==> src/rtl/sequencer_pkg.sv <==
// Shared types and constants for the program sequencer and its watchdog.
package sequencer_pkg;

  // Default instruction width; the opcode field is the top nibble.
  localparam int OPW_DEFAULT = 20;
  localparam int OP_FIELD_W  = 4;

  // Opcode field values the sequencer itself interprets.
  localparam logic [OP_FIELD_W-1:0] OP_NOP  = 4'b0000;
  localparam logic [OP_FIELD_W-1:0] OP_HALT = 4'b1111;

  typedef enum logic [2:0] {
    ST_IDLE   = 3'd0,
    ST_FETCH  = 3'd1,
    ST_LOAD   = 3'd2,
    ST_ISSUE  = 3'd3,
    ST_WAIT   = 3'd4,
    ST_HALTED = 3'd5
  } seq_state_t;

  // True for every state in which an instruction is in flight.
  function automatic logic state_is_busy(input seq_state_t st);
    logic busy_v;
    case (st)
      ST_FETCH, ST_LOAD, ST_ISSUE, ST_WAIT: busy_v = 1'b1;
      default:                              busy_v = 1'b0;
    endcase
    return busy_v;
  endfunction

endpackage

==> src/rtl/program_sequencer_if.sv <==
// ROM fetch path and executor handshake between the sequencer and its peers.
interface program_sequencer_if #(
  parameter int PW  = 4,
  parameter int OPW = 20
);
  logic [PW-1:0]  ProgAddr;
  logic [OPW-1:0] ProgData;
  logic [OPW-1:0] OpCode;
  logic           ExecDone;
  logic           ResetN;

  // Sequencer side: drives address, opcode and the executor reset.
  modport master (
    output ProgAddr,
    output OpCode,
    output ResetN,
    input  ProgData,
    input  ExecDone
  );

  // ROM / executor side.
  modport slave (
    input  ProgAddr,
    input  OpCode,
    input  ResetN,
    output ProgData,
    output ExecDone
  );
endinterface

==> src/rtl/seq_watchdog.sv <==
// Clear/enable cycle counter that flags when the next enabled cycle is the
// TIMEOUT-th one, so the caller can act on the edge that completes it.
module seq_watchdog #(
  parameter int TIMEOUT = 15
) (
  input  logic Clock,
  input  logic Reset,
  input  logic clear,
  input  logic enable,
  output logic at_limit
);

  localparam logic [7:0] LIMIT = 8'(TIMEOUT - 1);

  logic [7:0] count_r;

  // Count enabled cycles; clear wins over enable; never wrap past 255.
  always_ff @(posedge Clock) begin
    if (Reset) begin
      count_r <= 8'd0;
    end else if (clear) begin
      count_r <= 8'd0;
    end else if (enable && (count_r != 8'hFF)) begin
      count_r <= count_r + 8'd1;
    end else begin
      count_r <= count_r;
    end
  end

  // Kept independent of enable so the caller's decode has no comb loop.
  assign at_limit = (count_r >= LIMIT);

endmodule

==> src/rtl/program_sequencer.sv <==
// Fetches instructions from a synchronous ROM and hands them one at a time to
// the executor, with start/stop control, HALT and end-of-program detection
// and a stuck-executor watchdog.
module program_sequencer
  import sequencer_pkg::*;
#(
  parameter int PW      = 4,
  parameter int OPW     = OPW_DEFAULT,
  parameter int TIMEOUT = 15
) (
  input  logic                Clock,
  input  logic                Reset,
  input  logic                Start,
  input  logic                Stop,
  program_sequencer_if.master bus,
  output logic                Busy,
  output logic                Halted,
  output logic                Error,
  output logic [7:0]          RetireCount
);

  localparam logic [PW-1:0]  PC_ZERO  = {PW{1'b0}};
  localparam logic [PW-1:0]  PC_ONE   = {{(PW-1){1'b0}}, 1'b1};
  localparam logic [PW-1:0]  PC_LAST  = {PW{1'b1}};
  localparam logic [OPW-1:0] NOP_WORD = {OP_NOP, {(OPW-OP_FIELD_W){1'b0}}};

  seq_state_t     state_r, state_s;
  logic [PW-1:0]  pc_r, pc_s;
  logic [OPW-1:0] ir_r, ir_s;
  logic           stop_pending_r, stop_pending_s;
  logic           error_r, error_s;
  logic [7:0]     retire_r, retire_s;
  logic           busy_r, halted_r;
  logic           wd_clear_s, wd_enable_s, wd_at_limit_s;
  logic [OPW-1:0] opcode_s;

  seq_watchdog #(.TIMEOUT(TIMEOUT)) u_watchdog (
    .Clock    (Clock),
    .Reset    (Reset),
    .clear    (wd_clear_s),
    .enable   (wd_enable_s),
    .at_limit (wd_at_limit_s)
  );

  // Next-state, PC, IR, retire counter and sticky error decode.
  always_comb begin
    state_s        = state_r;
    pc_s           = pc_r;
    ir_s           = ir_r;
    stop_pending_s = stop_pending_r;
    error_s        = error_r;
    retire_s       = retire_r;
    wd_clear_s     = 1'b0;
    wd_enable_s    = 1'b0;

    case (state_r)
      ST_IDLE, ST_HALTED: begin
        if (Start) begin
          state_s        = ST_FETCH;
          pc_s           = PC_ZERO;
          retire_s       = 8'd0;
          error_s        = 1'b0;
          stop_pending_s = 1'b0;
          wd_clear_s     = 1'b1;
        end else begin
          state_s = state_r;
        end
      end
      ST_FETCH: begin
        state_s = ST_LOAD;
      end
      ST_LOAD: begin
        // ROM data is valid now; a HALT word is captured but never issued.
        ir_s = bus.ProgData;
        if (bus.ProgData[OPW-1 -: OP_FIELD_W] == OP_HALT) begin
          state_s = ST_HALTED;
        end else begin
          state_s = ST_ISSUE;
        end
      end
      ST_ISSUE: begin
        wd_clear_s = 1'b1;
        state_s    = ST_WAIT;
      end
      ST_WAIT: begin
        if (bus.ExecDone) begin
          if (retire_r != 8'hFF) begin
            retire_s = retire_r + 8'd1;
          end else begin
            retire_s = retire_r;
          end
          if (stop_pending_r) begin
            state_s = ST_IDLE;
          end else if (pc_r == PC_LAST) begin
            state_s = ST_HALTED;
          end else begin
            pc_s    = pc_r + PC_ONE;
            state_s = ST_FETCH;
          end
        end else begin
          wd_enable_s = 1'b1;
          if (wd_at_limit_s) begin
            error_s = 1'b1;
            state_s = ST_HALTED;
          end else begin
            state_s = ST_WAIT;
          end
        end
      end
      default: begin
        state_s = ST_IDLE;
      end
    endcase

    // A stop request is only remembered while work is in flight.
    if (state_is_busy(state_r) && Stop) begin
      stop_pending_s = 1'b1;
    end else begin
      stop_pending_s = stop_pending_s;
    end
  end

  // State and datapath registers; status flags registered from next state.
  always_ff @(posedge Clock) begin
    if (Reset) begin
      state_r        <= ST_IDLE;
      pc_r           <= PC_ZERO;
      ir_r           <= NOP_WORD;
      stop_pending_r <= 1'b0;
      error_r        <= 1'b0;
      retire_r       <= 8'd0;
      busy_r         <= 1'b0;
      halted_r       <= 1'b0;
    end else begin
      state_r        <= state_s;
      pc_r           <= pc_s;
      ir_r           <= ir_s;
      stop_pending_r <= stop_pending_s;
      error_r        <= error_s;
      retire_r       <= retire_s;
      busy_r         <= state_is_busy(state_s);
      halted_r       <= (state_s == ST_HALTED);
    end
  end

  // Opcode must fall to NOP in the very cycle Done is seen, otherwise the
  // executor restarts the held instruction on the next edge.
  always_comb begin
    opcode_s = NOP_WORD;
    if (Reset) begin
      opcode_s = NOP_WORD;
    end else if (state_r == ST_ISSUE) begin
      opcode_s = ir_r;
    end else if ((state_r == ST_WAIT) && !bus.ExecDone) begin
      opcode_s = ir_r;
    end else begin
      opcode_s = NOP_WORD;
    end
  end

  assign bus.OpCode   = opcode_s;
  assign bus.ProgAddr = pc_r;
  assign bus.ResetN   = ~Reset;

  assign Busy        = busy_r;
  assign Halted      = halted_r;
  assign Error       = error_r;
  assign RetireCount = retire_r;

endmodule

==> src/flat_wrapper.sv <==
// flat-port wrapper written by rule: the top's interface ports become plain ports
module program_sequencer_flat import sequencer_pkg::*;
#(
  parameter int PW      = 4,
  parameter int OPW     = OPW_DEFAULT,
  parameter int TIMEOUT = 15
)
  (Clock, Reset, Start, Stop, Busy, Halted, Error, RetireCount, bus_ProgAddr, bus_OpCode, bus_ResetN, bus_ProgData, bus_ExecDone);
  program_sequencer_if #(.PW(PW), .OPW(OPW)) bus_i ();
  input  logic Clock;
  input  logic Reset;
  input  logic Start;
  input  logic Stop;
  output logic Busy;
  output logic Halted;
  output logic Error;
  output logic [7:0] RetireCount;
  output wire logic [$bits(bus_i.ProgAddr)-1:0] bus_ProgAddr;
  output wire logic [$bits(bus_i.OpCode)-1:0] bus_OpCode;
  output wire logic [$bits(bus_i.ResetN)-1:0] bus_ResetN;
  input wire logic [$bits(bus_i.ProgData)-1:0] bus_ProgData;
  input wire logic [$bits(bus_i.ExecDone)-1:0] bus_ExecDone;
  assign bus_ProgAddr = bus_i.ProgAddr;
  assign bus_OpCode = bus_i.OpCode;
  assign bus_ResetN = bus_i.ResetN;
  assign bus_i.ProgData = bus_ProgData;
  assign bus_i.ExecDone = bus_ExecDone;
  program_sequencer #(.PW(PW), .OPW(OPW), .TIMEOUT(TIMEOUT)) u_core (.Clock(Clock), .Reset(Reset), .Start(Start), .Stop(Stop), .bus(bus_i), .Busy(Busy), .Halted(Halted), .Error(Error), .RetireCount(RetireCount));
endmodule
==> config.mk <==
export PLATFORM = asap7
export DESIGN_NAME = program_sequencer_flat
export DESIGN_NICKNAME = d
export VERILOG_FILES = /design/src/rtl/sequencer_pkg.sv /design/src/rtl/program_sequencer_if.sv /design/src/rtl/seq_watchdog.sv /design/src/rtl/program_sequencer.sv /design/src/flat_wrapper.sv
export SDC_FILE = /design/constraint.sdc
export NUM_CORES = 1
export LEC_CHECK = 0
export BUFFER_PORTS_ARGS = -buffer_cell BUFx2_ASAP7_75t_R
export CORE_AREA = 1 1 11.6 11.8
export CORNER = TC
export DETAILED_ROUTE_END_ITERATION = 6
export DIE_AREA = 0 0 12.6 12.8
export HOLD_SLACK_MARGIN = 10.0
export PLACE_DENSITY = 0.57
export SLEW_MARGIN = 20
export SYNTH_ARGS = -nofsm -noshare
export SYNTH_HDL_FRONTEND = slang
export SYNTH_HIERARCHICAL = 1
export SYNTH_MINIMUM_KEEP_SIZE = 0
export SYNTH_SLANG_ARGS = --single-unit
==> constraint.sdc <==
# times in ps, capacitances in fF
create_clock -name Clock -period 292 [get_ports Clock]
set_input_delay 29.2 -clock Clock [delete_from_list [all_inputs] [get_ports Clock]]
set_output_delay 29.2 -clock Clock [all_outputs]
set_load 2 [all_outputs]
### Word level (Yosys, flattened, before mapping)

Index checks and enable logic that the tools add are counted.

| word-level totals | value |
|---|---|
| flip-flop bits (word level) | 47 |
| output and inout port bits | 36 |

| operators by class | value |
|---|---|
| add/sub/neg operators | 3 |
| $lt $le $gt $ge | 1 |
| equal/unequal tests | 21 |
| muxes and demuxes | 31 |
| bitwise logic cells | 1 |
| reduce and logical (&&, ||, !) cells | 16 |

Operator list:

| kind | count |
|---|---|
| 2-to-1 mux 20 bit | 3 |
| 2-to-1 mux 8 bit | 3 |
| adder 8 x 1 -> 8 bit (second input constant) | 2 |
| 2-to-1 mux 4 bit | 4 |
| inequality test 8 bit (second input constant) | 2 |
| one-hot mux 8 bit (2 select lines) | 1 |
| 2-to-1 mux 3 bit | 5 |
| one-hot mux 3 bit (5 select lines) | 1 |
| == test 3 x 2 -> 1 bit (second input constant) | 4 |
| == test 3 bit (second input constant) | 4 |
| inequality test 2 bit (second input constant) | 6 |
| 2-to-1 mux 1 bit | 11 |
| == test 4 bit (second input constant) | 2 |
| >= comparator 8 x 4 -> 1 bit (second input constant) | 1 |
| one-hot mux 4 bit (2 select lines) | 1 |
| AND reduction 4 bit | 2 |
| OR reduction 4 bit | 2 |
| == test 3 x 1 -> 1 bit (second input constant) | 2 |
| nonzero test 2 bit | 3 |
| AND reduction 5 bit | 1 |
| adder 4 x 1 -> 4 bit (second input constant) | 1 |
| one-hot mux 1 bit (2 select lines) | 2 |
| OR reduction 2 bit | 2 |
| logical AND 1 bit | 3 |
| 5 further kinds | 5 |

### Logic depth before layout (Yosys ltp)

Gate-level depths: netlist (run 1).

| logic depth | value |
|---|---|
| word-level depth | 8 |
| depth in mapped cells | 8 |
| depth with buffers taken out | 8 |

### By module

The synthesis (run 1) kept the hierarchy.

Modules (own cells, without submodules):

| module | times used | cells an instance | area an instance (um^2) |
|---|---|---|---|
| program_sequencer | 1 | 229 | 28.708 |
| seq_watchdog | 1 | 47 | 6.313 |

### Worst setup path before layout (run 1)

Ideal clock, no wire load.

| timing path | value |
|---|---|
| kind | register -> register |
| from | register u_core/u_watchdog/count_r[1] (netlist name) |
| to | register u_core.pc_r[0] (netlist: u_core/bus.ProgAddr[0]) |
| data arrival time | 274.8 ps |
| data required time | 270.6 ps |
| slack | -4.2 ps |
| stages on the path, launching flop included | 9 |
| period minus slack after synthesis | 296.2 ps |
| path through | DFFHQNx1 -> OR3x1 -> AND5x1 -> INVx1 -> AO21x1 -> OAI22x1 -> OR4x2 -> OR3x1 -> AOI21x1 |

RTL lines:

| what | RTL line | source |
|---|---|---|
| end signal, assigned | program_sequencer.sv:136 | `pc_r <= pc_s;` |
| end, declared | program_sequencer.sv:28 | `logic [PW-1:0] pc_r, pc_s;` |

### Worst setup path after layout (run 1)

| timing path | value |
|---|---|
| from | register u_core.state_r[1] |
| to | output bus_OpCode[6] |

| between the ends | value |
|---|---|
| cells in the longest elaborated chain, start to end | 5 |
| elaborated cells between the ends (all ways) | 6 |
| those cells by class | eq/ne (2); mux (3); reduce/logical (1) |

RTL lines:

| what | RTL line | source |
|---|---|---|
| start, declared | program_sequencer.sv:27 | `seq_state_t state_r, state_s;` |
| start signal, assigned | program_sequencer.sv:135 | `state_r <= state_s;` |
| == test 3 bit | program_sequencer.sv:154 | `end else if ((state_r == ST_WAIT) && !bus.ExecDone) begin` |
| logical AND 1 bit | program_sequencer.sv:154 |  |
| 2-to-1 mux 20 bit | program_sequencer.sv:154 |  |
| 2-to-1 mux 20 bit (*) | program_sequencer.sv:152 | `end else if (state_r == ST_ISSUE) begin` |
| 2-to-1 mux 20 bit (*) | program_sequencer.sv:150 | `if (Reset) begin` |
| end, declared | flat_wrapper.sv:19 | `output wire logic [$bits(bus_i.OpCode)-1:0] bus_OpCode;` |

Mark *: on every way between the ends. The rest lies on a longest branch, timed or not.

==> results of run 1 <==
-- final cells by class --
type	instances	area, um^2	area share
Clock inverter	1	0.102	0.00212
Tap cell	78	2.27	0.0473
Multi-Input combinational cell	186	19.4	0.404
Sequential cell	47	13.7	0.285
Clock buffer	6	0.569	0.0118
Inverter	30	1.34	0.0279
Timing Repair Buffer	124	10.7	0.222
-- registers in the layout, summed over array words and instances (netlist names) --
name	cells
u_core/state_r	3
u_core/ir_r	20
u_core/stop_pending_r	1
u_core/Busy	1
u_core/RetireCount	8
u_core/bus.ProgAddr	4
u_core/Error	1
u_core/u_watchdog/count_r	8
u_core/Halted	1
-- power by group --
part | internal [mW] | total (mW) | switching [mW]
logic | 0.0498 | 0.0935 | 0.0437
registers | 0.206 | 0.215 | 0.00950
clock network | 0.0342 | 0.0968 | 0.0626
total | 0.290 | 0.405 | 0.116
-- critical path, delay by kind of cell, from the launching register on --
family                 cells  cell delay (ps)
flip-flops                 1               71
AO/OA/AOI/OAI              1               30
AND/OR/NAND/NOR            4               90
buffers and inverters      2               50
-- timing repair --
item / 4_1_cts / 5_1_grt
hold buffers: 23 / 6
setup endpoints to repair: 24 / 27
gates resized for setup: 39 / 7
endpoints found under the hold margin: 28 / 6
pin swaps: 8 / 8
setup buffers: 8 / 6
cloned: 3 / 0
-- per-stage QoR --
step	power, mW	hold WS, ps
after floorplan	0.284	38.9
after global placement	0.300	52.7
after detailed placement	0.300	53.2
after CTS	0.404	11.2
after global routing	0.419	10.1
final	0.405	14.1
-- routing by layer --
layer	wire [um]	share of wire	vias up
M7	0	0	-
M6	0	0	0
M5	13	0.017	0
M4	59	0.076	21
M3	363	0.47	152
M2	342	0.44	1569
M1	-	-	1191
-- final timing paths --
path                                 end  cells after the start
setup / recovery           bus_OpCode[6]                      7
hold / removal           u_core/ir_r[11]                      3
setup reg to reg  u_core/bus.ProgAddr[3]                      7
hold reg to reg   u_core/bus.ProgAddr[3]                      1
-- cell families after synthesis --
| logic type | after synthesis | share of synthesized area |
|---|---|---|
| AO/OA/AOI/OAI | 71 | 0.230 |
| XOR/XNOR | 1 | 0.00458 |
| buffers and inverters | 43 | 0.0716 |
| flip-flops | 47 | 0.391 |
| AND/OR/NAND/NOR | 114 | 0.302 |
-- placed cells by master (no fill, tap or decap), drive strengths merged, types with 10 or more instances in the layout --
cell type and count:
BUF 130, DFFHQN 47, OA211 25, AOI21 10, OR4 10, OR3 12
NAND2 31, AO21 15, NOR2 34, INV 31
==> impl_metrics.csv, run 1 <==
group,metric,value,unit
synthesis,avgSynthCellArea,0.127,um^2
drt,vias,2933,
synthesis,seq_area_frac_synth,0.391,
drt,dr.pass1.iters,4,
cells_and_area,area_delta_synth_final,37.2,%
sta,rsz0062_at_grt,"true",
critical_path,end_kind,"output port",
global_route,grt_overflow,0,
synthesis,ys.flop_type,"DFFHQNx1",
cells_and_area,fin_area,48.0,um^2
synthesis,synthDistinctLibCells,32,
drt,routedWlPerCell,1.65,um
synthesis,synth.top_cell.area_share,0.391,
outcome,violations,"negative setup slack",
global_route,grt_use_total,0.0580,
synthesis,ys_seq_elements,47,
global_route,busiest_layer,"M2",
min_path,min_path_type,"in2reg",
cts,htree_levels,2,
sta,drv_slew,0,
cells_and_area,final_nets,419,
outcome,outcome,"finished with violations",
place,dp_hpwl,528,um
synthesis,synth_commonest_cells,"47 x DFFHQNx1, 34 x NOR2x1, 31 x NAND2x1, 28 x INVx1, 25 x OA211x2",
power,vdd_drop_max,3.68,mV
floorplanning,fp-row-count,39,
synthesis,yosysWarningCount,34,
synthesis,syn_inst,276,
critical_path,start_kind,"flip-flop",
sta,tightest_slew,78.0,ps
drt,via_per_inst,6.21,
floorplanning,die_w,12.6,um
power,power_density,8440,nW/um^2
cts,cts_tree,"done",
critical_path,worstSetupPathType,"reg2out",
critical_path,path_cells,"AND2x4, AND3x4, AO21x2, NAND2x2, BUFx6f, NOR2x1, BUFx3",
drt,drcViolationCount,0,
sta,finalWorstSetupSlack,-36.6,ps
cts,clockBufferDepth,2,
drt,drtAntennaViolNets,0,
sta,fin_crit_sh,1.13,
synthesis,syn_nets,301,
synthesis,async_flop_share,0,
sta,finalSetupTns,-709,ps
global_route,grt_pass1_wl,1260,um
place,place_inst,419,
place,dp_slack,-0.352,ps
sta,finalSetupViolCount,22,
cts,clock_latency,56,ps
critical_path,crit_path_start,"u_core/state_r[1]",
global_route,grt_use_m2,0.142,
global_route,use_m3,0.110,
critical_path,r2r-start,"u_core/state_r[1]",
cts,cts-buffers-inserted,5,
floorplanning,core,111,um^2
place,dpl_cell_area,42.2,um^2
critical_path,critPathArrivalTime,299,ps
sta,max_freq,3040,MHz
global_route,first_global_vias,2707,
cells_and_area,stdcell_count,472,
floorplanning,dieArea,161,um^2
synthesis,synth_area_leaders,"DFFHQNx1 39%, NOR2x1 8.5%, OA211x2 8.3%, NAND2x1 7.7%, AO21x1 3.7%",
cts,cts_sinks,47,
cells_and_area,drive_gt1_frac,0.485,
place,io_buffers,60,
global_route,grt_util_m4,0.0209,
synthesis,synth.cell_area,35.0,um^2
min_path,holdCritStartpoint,"bus_ProgData[11]",
drt,drt_iter0_markers,76,
place,gp_congestion,0.564,
global_route,grt_max_degree,40,
sta,skew,5.17,ps
cells_and_area,nFillCells,538,
sta,hold_viol_final,0,
drt,wl,778,um
critical_path,crit_path_top_delay_cell,"DFFHQNx1",
floorplanning,initial_utilization,0.316,
floorplanning,fp.dieH,12.8,um
run,drv_cap,0,
sta,period_needed,329,ps
cells_and_area,n_antenna_cell,0,
cts,clockRootBuffer,"BUFx2",
sta,relSlewSlack,0.756,
synthesis,yosys.area.top_type,"DFFHQNx1",
cts,clk_pin_slew,44,ps
floorplanning,io_pins,61,
power,leakage,48.0,nW
critical_path,required,263,ps
cells_and_area,utilization,0.433,
critical_path,cpPeakStageDelay,71,ps
critical_path,cp_max_fo,5,
critical_path,rrSetupSlack,-4,ps
synthesis,synth.most_common_cell,"DFFHQNx1",
(Power assumes the default switching activity.)
==> run 2, diff against run 1 <==
--- a/config.mk
+++ b/config.mk
@@ -5,6 +5,7 @@
 export SDC_FILE = /design/constraint.sdc
 export NUM_CORES = 1
 export LEC_CHECK = 0
+export ABC_CLOCK_PERIOD_IN_PS = 292
 export BUFFER_PORTS_ARGS = -buffer_cell BUFx2_ASAP7_75t_R
 export CORE_AREA = 1 1 11.6 11.8
 export CORNER = TC
@@ -18,3 +19,4 @@
 export SYNTH_HIERARCHICAL = 1
 export SYNTH_MINIMUM_KEEP_SIZE = 0
 export SYNTH_SLANG_ARGS = --single-unit
+export TNS_END_PERCENT = 50
==> run 2 against run 1 <==
  * Fmax grew 0.33%
  * Combinational power decreased by 2.7%
  * Clock power about the same
  * Final cell count shrank 1.3%
  * Clock skew about the same
  * The run still ends with negative setup slack unresolved
  * Core utilization shrank 0.47 points
==> impl_metrics.csv, run 2 (synthesis results as in run 1) <==
group,metric,value,unit
cts,clock_latency,56,ps
cells_and_area,drive_gt1_frac,0.477,
drt,routedWlPerCell,1.65,um
floorplanning,die_w,12.6,um
floorplanning,fp-row-count,39,
global_route,grt_overflow,0,
cells_and_area,final_nets,413,
critical_path,r2r-start,"u_core/state_r[1]",
cells_and_area,final_common_cell,"BUFx2",
sta,max_freq,3050,MHz
critical_path,critPathArrivalTime,298,ps
place,place_inst,419,
critical_path,worstSetupPathType,"reg2out",
sta,finalHoldWorstSlack,14.0,ps
floorplanning,initial_utilization,0.316,
sta,rsz0062_at_grt,"true",
cells_and_area,stdcell_count,466,
global_route,grt_pass1_wl,1250,um
cells_and_area,final_cell_mix,"74 x BUFx2, 47 x DFFHQNx1, 37 x BUFx3",
critical_path,required,263,ps
cells_and_area,largest_reg_flops,20,
critical_path,path_cells,"AND2x4, AND3x4, AO21x2, NAND2x2, BUFx6f, NOR2x1, BUFx3",
sta,drv_slew,0,
global_route,grt_use_total,0.0576,
cells_and_area,fin_area,47.5,um^2
place,dpl_cell_area,42.2,um^2
critical_path,crit_path_top_delay_cell,"DFFHQNx1",
critical_path,start_kind,"flip-flop",
cells_and_area,n_antenna_cell,0,
critical_path,rrSetupSlack,-4,ps
min_path,holdCritStartpoint,"bus_ProgData[4]",
power,power,403,uW
cts,cts-buffers-inserted,5,
outcome,outcome,"finished with violations",
drt,vias,2888,
cells_and_area,utilization,0.429,
place,io_buffers,60,
sta,finalWorstSetupSlack,-35.6,ps
min_path,hold_depth,3,
cts,htree_levels,2,
cts,clockBufferDepth,2,
floorplanning,core,111,um^2
drt,dr.pass1.iters,3,
global_route,grt_util_m4,0.0209,
power,vdd_drop_max,3.67,mV
critical_path,worstRegToRegCells,7,
critical_path,r2r-end,"u_core/bus.ProgAddr[3]",
floorplanning,dieArea,161,um^2
drt,drcViolationCount,0,
sta,period_needed,328,ps
outcome,violations,"negative setup slack",
floorplanning,io_pins,61,
sta,skew,5.14,ps
cts,cts_sinks,47,
cts,clk_pin_slew,44,ps
global_route,first_global_vias,2695,
power,leakage,46.9,nW
place,dp_hpwl,528,um
global_route,grt_max_degree,40,
cells_and_area,area_delta_synth_final,35.7,%
sta,relSlewSlack,0.752,
sta,tightest_slew,79.4,ps
drt,drtAntennaViolNets,0,
critical_path,cp_max_fo,5,
global_route,use_m3,0.109,
power,power_density,8480,nW/um^2
sta,hold_viol_final,0,
cells_and_area,nFillCells,535,
floorplanning,fp.dieH,12.8,um
min_path,min_path_type,"in2reg",
sta,finalSetupViolCount,22,
sta,fin_crit_sh,1.12,
place,gp_congestion,0.564,
global_route,busiest_layer,"M2",
run,drv_cap,0,
global_route,grt_use_m2,0.141,
cts,cts_tree,"done",
drt,drt_iter0_markers,75,
drt,via_per_inst,6.20,
cells_and_area,largest_register,"u_core/ir_r",
cts,clockRootBuffer,"BUFx2",
min_path,hold_end,"u_core/ir_r[4]",
drt,wl,769,um
critical_path,end_kind,"output port",
critical_path,cpPeakStageDelay,71,ps
## run 2: cell types whose count changed in the layout (fill, tap and decap cells not counted)
cell	change
BUFx3	-6
## run 2: final cells by class
cell class / count / area [um^2] / area share
clock buffers: 6 / 0.569 / 0.0120
clock inverters: 1 / 0.102 / 0.00215
inverters: 30 / 1.34 / 0.0282
multi-input cells: 186 / 19.4 / 0.408
flip-flops and latches: 47 / 13.7 / 0.288
well taps: 78 / 2.27 / 0.0479
repair buffers: 118 / 10.1 / 0.213
## run 2: through the flow
stage	setup TNS, ps	worst slack, ps
after global placement	-0.646	-0.646
after detailed placement	-0.352	-0.352
final	-690	-35.6
after floorplan	-1.67	-0.906
after global routing	-934	-46.2
after CTS	-700	-36.0
## run 2: routing by layer
layer	vias up	wire length, um
M2	1545	340
M3	143	357
M6	0	0
M4	21	57
M1	1179	-
M5	0	13
M7	-	0
## run 2: power breakdown
part,leakage (nW),internal (mW),switching (mW)
clock network,0.776,0.0342,0.0627
registers,10.4,0.206,0.00946
logic,35.8,0.0479,0.0430
## run 2: critical path, delay by kind of cell, from the launching register on
family | cells | cell delay (ps)
flops | 1 | 71
compound gates | 1 | 30
simple gates | 4 | 90
buf+inv | 2 | 50
## run 2: what timing repair did
item	in CTS	in global routing
gates cloned	3	0
hold endpoints to repair	28	6
setup buffers	5	3
resized for setup	39	7
hold buffers	23	6
pin swaps	3	4
setup endpoints to repair	24	27
## run 2: worst max path at each step
stage | slack [ps] | endpoint | startpoint
2_1_floorplan | -0.9 | u_core/bus.ProgAddr[3] | u_core/u_watchdog/count_r[1]
3_3_place_gp | -0.6 | u_core/bus.ProgAddr[3] | u_core/u_watchdog/count_r[2]
3_5_place_dp | -0.4 | u_core/bus.ProgAddr[3] | u_core/u_watchdog/count_r[2]
4_1_cts | -36 | bus_OpCode[11] | u_core/state_r[0]
5_1_grt | -46 | bus_OpCode[10] | u_core/state_r[0]
6_report | -36 | bus_OpCode[6] | u_core/state_r[1]
==> run 3, diff against run 2 <==
--- a/config.mk
+++ b/config.mk
@@ -5,14 +5,16 @@
 export SDC_FILE = /design/constraint.sdc
 export NUM_CORES = 1
 export LEC_CHECK = 0
+export ABC_AREA = 1
 export ABC_CLOCK_PERIOD_IN_PS = 292
 export BUFFER_PORTS_ARGS = -buffer_cell BUFx2_ASAP7_75t_R
-export CORE_AREA = 1 1 11.6 11.8
+export CORE_AREA = 1 1 12.6 12.8
 export CORNER = TC
 export DETAILED_ROUTE_END_ITERATION = 6
-export DIE_AREA = 0 0 12.6 12.8
+export DIE_AREA = 0 0 13.6 13.8
+export GPL_ROUTABILITY_DRIVEN = 0
 export HOLD_SLACK_MARGIN = 10.0
-export PLACE_DENSITY = 0.57
+export PLACE_DENSITY = 0.56
 export SLEW_MARGIN = 20
 export SYNTH_ARGS = -nofsm -noshare
 export SYNTH_HDL_FRONTEND = slang
==> run 3 against run 2 <==
  * The run still ends with negative setup slack unresolved
  * Final area grew 11%
  * Die area grew 16%
  * Critical endpoint is now bus_OpCode[2]
  * Global-route usage about the same
  * Sequential cell count unchanged
  * Largest cell class unchanged
  * Worst hold slack improved by 6.1 ps
==> impl_metrics.csv, run 3 <==
group,metric,value,unit
outcome,outcome,"finished with violations",
outcome,violations,"negative setup slack",
synthesis,synthDistinctLibCells,30,
cells_and_area,area_delta_synth_final,26.7,%
floorplanning,core,134,um^2
cts,clock_latency,59,ps
cts,clockBufferDepth,2,
sta,skew,2.93,ps
drt,dr.pass1.iters,2,
sta,period_needed,307,ps
synthesis,yosys.area.top_type,"DFFHQNx1",
synthesis,ys.flop_type,"DFFHQNx1",
cells_and_area,fin_area,53.0,um^2
cells_and_area,n_antenna_cell,0,
global_route,first_global_vias,3066,
min_path,min_path_type,"in2reg",
floorplanning,initial_utilization,0.312,
floorplanning,io_pins,61,
min_path,hold_end,"u_core/ir_r[4]",
sta,relSlewSlack,0.753,
drt,wl,848,um
synthesis,syn_inst,352,
drt,drt_iter0_markers,20,
synthesis,synth_commonest_cells,"59 x INVx1, 49 x OA21x2, 47 x DFFHQNx1, 26 x AND3x1, 26 x NAND2x1",
critical_path,cpPeakStageDelay,60,ps
critical_path,start_kind,"flip-flop",
sta,fin_crit_sh,1.05,
drt,drcViolationCount,0,
synthesis,synth_area_leaders,"DFFHQNx1 33%, OA21x2 12%, INVx1 6.2%, AOI21x1 6.1%, AND3x1 5.4%",
cells_and_area,final_nets,478,
synthesis,synth.most_common_cell,"INVx1",
floorplanning,fp-row-count,43,
place,dp_hpwl,619,um
sta,max_freq,3260,MHz
cells_and_area,final_cell_mix,"62 x BUFx2, 58 x INVx1, 49 x OA21x2",
drt,drtAntennaViolNets,0,
place,dp_slack,10.8,ps
sta,finalWorstSetupSlack,-15.1,ps
critical_path,r2r-end,"u_core/u_watchdog/count_r[7]",
critical_path,end_kind,"output port",
synthesis,syn_nets,377,
drt,highest_layer,"M5",
synthesis,yosysWarningCount,34,
floorplanning,die_w,13.6,um
place,dpl_cell_area,48.8,um^2
sta,hold_viol_final,0,
cts,cts_sinks,47,
synthesis,synth.cell_area,41.8,um^2
critical_path,critPathArrivalTime,278,ps
sta,drv_slew,0,
power,vdd_drop_max,2.51,mV
drt,wl_m2,354,um
global_route,grt_use_total,0.0573,
synthesis,ys_seq_elements,47,
cts,clk_pin_slew,29,ps
cts,cts-buffers-inserted,5,
sta,rsz0062_at_grt,"true",
place,io_buffers,60,
critical_path,r2r-start,"u_core/state_r[1]",
drt,routedWlPerCell,1.57,um
cells_and_area,largest_reg_flops,20,
cells_and_area,drive_gt1_frac,0.485,
cts,clockRootBuffer,"BUFx4",
synthesis,synth.top_cell.area_share,0.328,
sta,finalSetupViolCount,20,
sta,tightest_slew,79.2,ps
critical_path,cp_common_cell,"BUFx3",
drt,wl_m3,400,um
critical_path,required,263,ps
cells_and_area,largest_register,"u_core/ir_r",
floorplanning,dieArea,188,um^2
sta,finalSetupTns,-241,ps
synthesis,seq_area_frac_synth,0.328,
critical_path,crit_path_top_delay_cell,"DFFHQNx1",
synthesis,async_flop_share,0,
cts,htree_levels,2,
global_route,grt_pass1_wl,1390,um
floorplanning,fp.dieH,13.8,um
critical_path,cp_max_fo,5,
power,power_density,10300,nW/um^2
global_route,grt_max_degree,48,
run,drv_cap,0,
drt,m4_length,64,um
min_path,holdCritStartpoint,"bus_ProgData[4]",
synthesis,avgSynthCellArea,0.119,um^2
power,leakage,52.1,nW
critical_path,worstRegToRegCells,10,
drt,via_per_inst,5.71,
critical_path,worstSetupPathType,"reg2out",
cells_and_area,final_common_cell,"BUFx2",
drt,vias,3084,
min_path,hold_depth,4,
cts,cts_tree,"done",
critical_path,rrSetupSlack,6,ps
global_route,grt_overflow,0,
critical_path,path_cells,"INVx2, BUFx6f, NAND2x2, OAI21x1, BUFx3, AND3x1, BUFx3",
## run 3: cell types whose count changed in the layout (fill, tap and decap cells not counted), moves of 7 or more
cell     delta
AND2x2     +10
AND3x1     +20
AO21x1      -9
AOI21x1    +12
BUFx2      -12
INVx1      +30
NAND2x2     +7
OA211x2    -24
OA21x2     +42
OAI21x1    +10
OR3x1      -10
## run 3: cells by family after synthesis
family                 share of synthesized area
AO/OA/AOI/OAI                              0.255
XOR/XNOR                                  0.0153
buffers and inverters                      0.109
flip-flops                                 0.328
AND/OR/NAND/NOR                            0.293
## run 3: area by class of cell
cell class              count  area (um^2)
flip-flops and latches     47         13.7
repair buffers            110         9.01
clock inverters             2        0.175
well taps                  86         2.51
multi-input cells         221         23.7
fillers                   666         81.2
clock buffers               6        0.714
inverters                  68         3.18
## run 3: metrics by stage
step | utilization | total power, mW | hold WS, ps | cells
floorplan | - | 0.395 | 45.6 | 352
finish | 0.395 | 0.546 | 20.1 | 540
global route | 0.395 | 0.564 | 16.1 | 540
detailed placement | 0.364 | 0.420 | 58.5 | 498
CTS | 0.393 | 0.548 | 17.6 | 538
global placement | 0.364 | 0.420 | 58.0 | 498
## run 3: per-layer routing
layer,global-route usage,vias to the layer above
M7,0,-
M6,0,0
M5,0.0173,0
M4,0.0270,36
M3,0.112,116
M2,0.124,1616
M1,-,1316
## run 3: timing repair
item,CTS,global route
hold buffers,22,0
resized for setup,24,3
gates cloned,2,0
endpoints found under the hold margin,22,0
pin swaps,5,6
endpoints found under the setup margin,20,32
setup buffers,8,2
## run 3: worst max path at each step
stage / start / to / slack [ps] / cells past startpoint
final: u_core/state_r[2] / bus_OpCode[2] / -15 / 7
after floorplan: u_core/state_r[1] / u_core/u_watchdog/count_r[2] / 4 / 9
after detailed placement: u_core/state_r[1] / u_core/u_watchdog/count_r[3] / 11 / 9
after global routing: u_core/state_r[2] / bus_OpCode[6] / -26 / 7
after CTS: u_core/state_r[2] / bus_OpCode[18] / -20 / 7
after global placement: u_core/state_r[1] / u_core/u_watchdog/count_r[7] / 14 / 8
## run 3: worst max-delay path: cells and delay by family (launching register included)
kind	cells	cell delay (ps)
buffers and inverters	4	95
DFF	1	60
AOI/OAI and AO/OA	1	26
and+or+nand+nor	2	35
## run 3: where the power goes
part           leakage, nW  internal (mW)  switching [mW]
Sequential            10.4          0.225         0.00715
Combinational         40.6         0.0805           0.117
Clock                 1.11         0.0491          0.0669
Total                 52.1          0.355           0.191
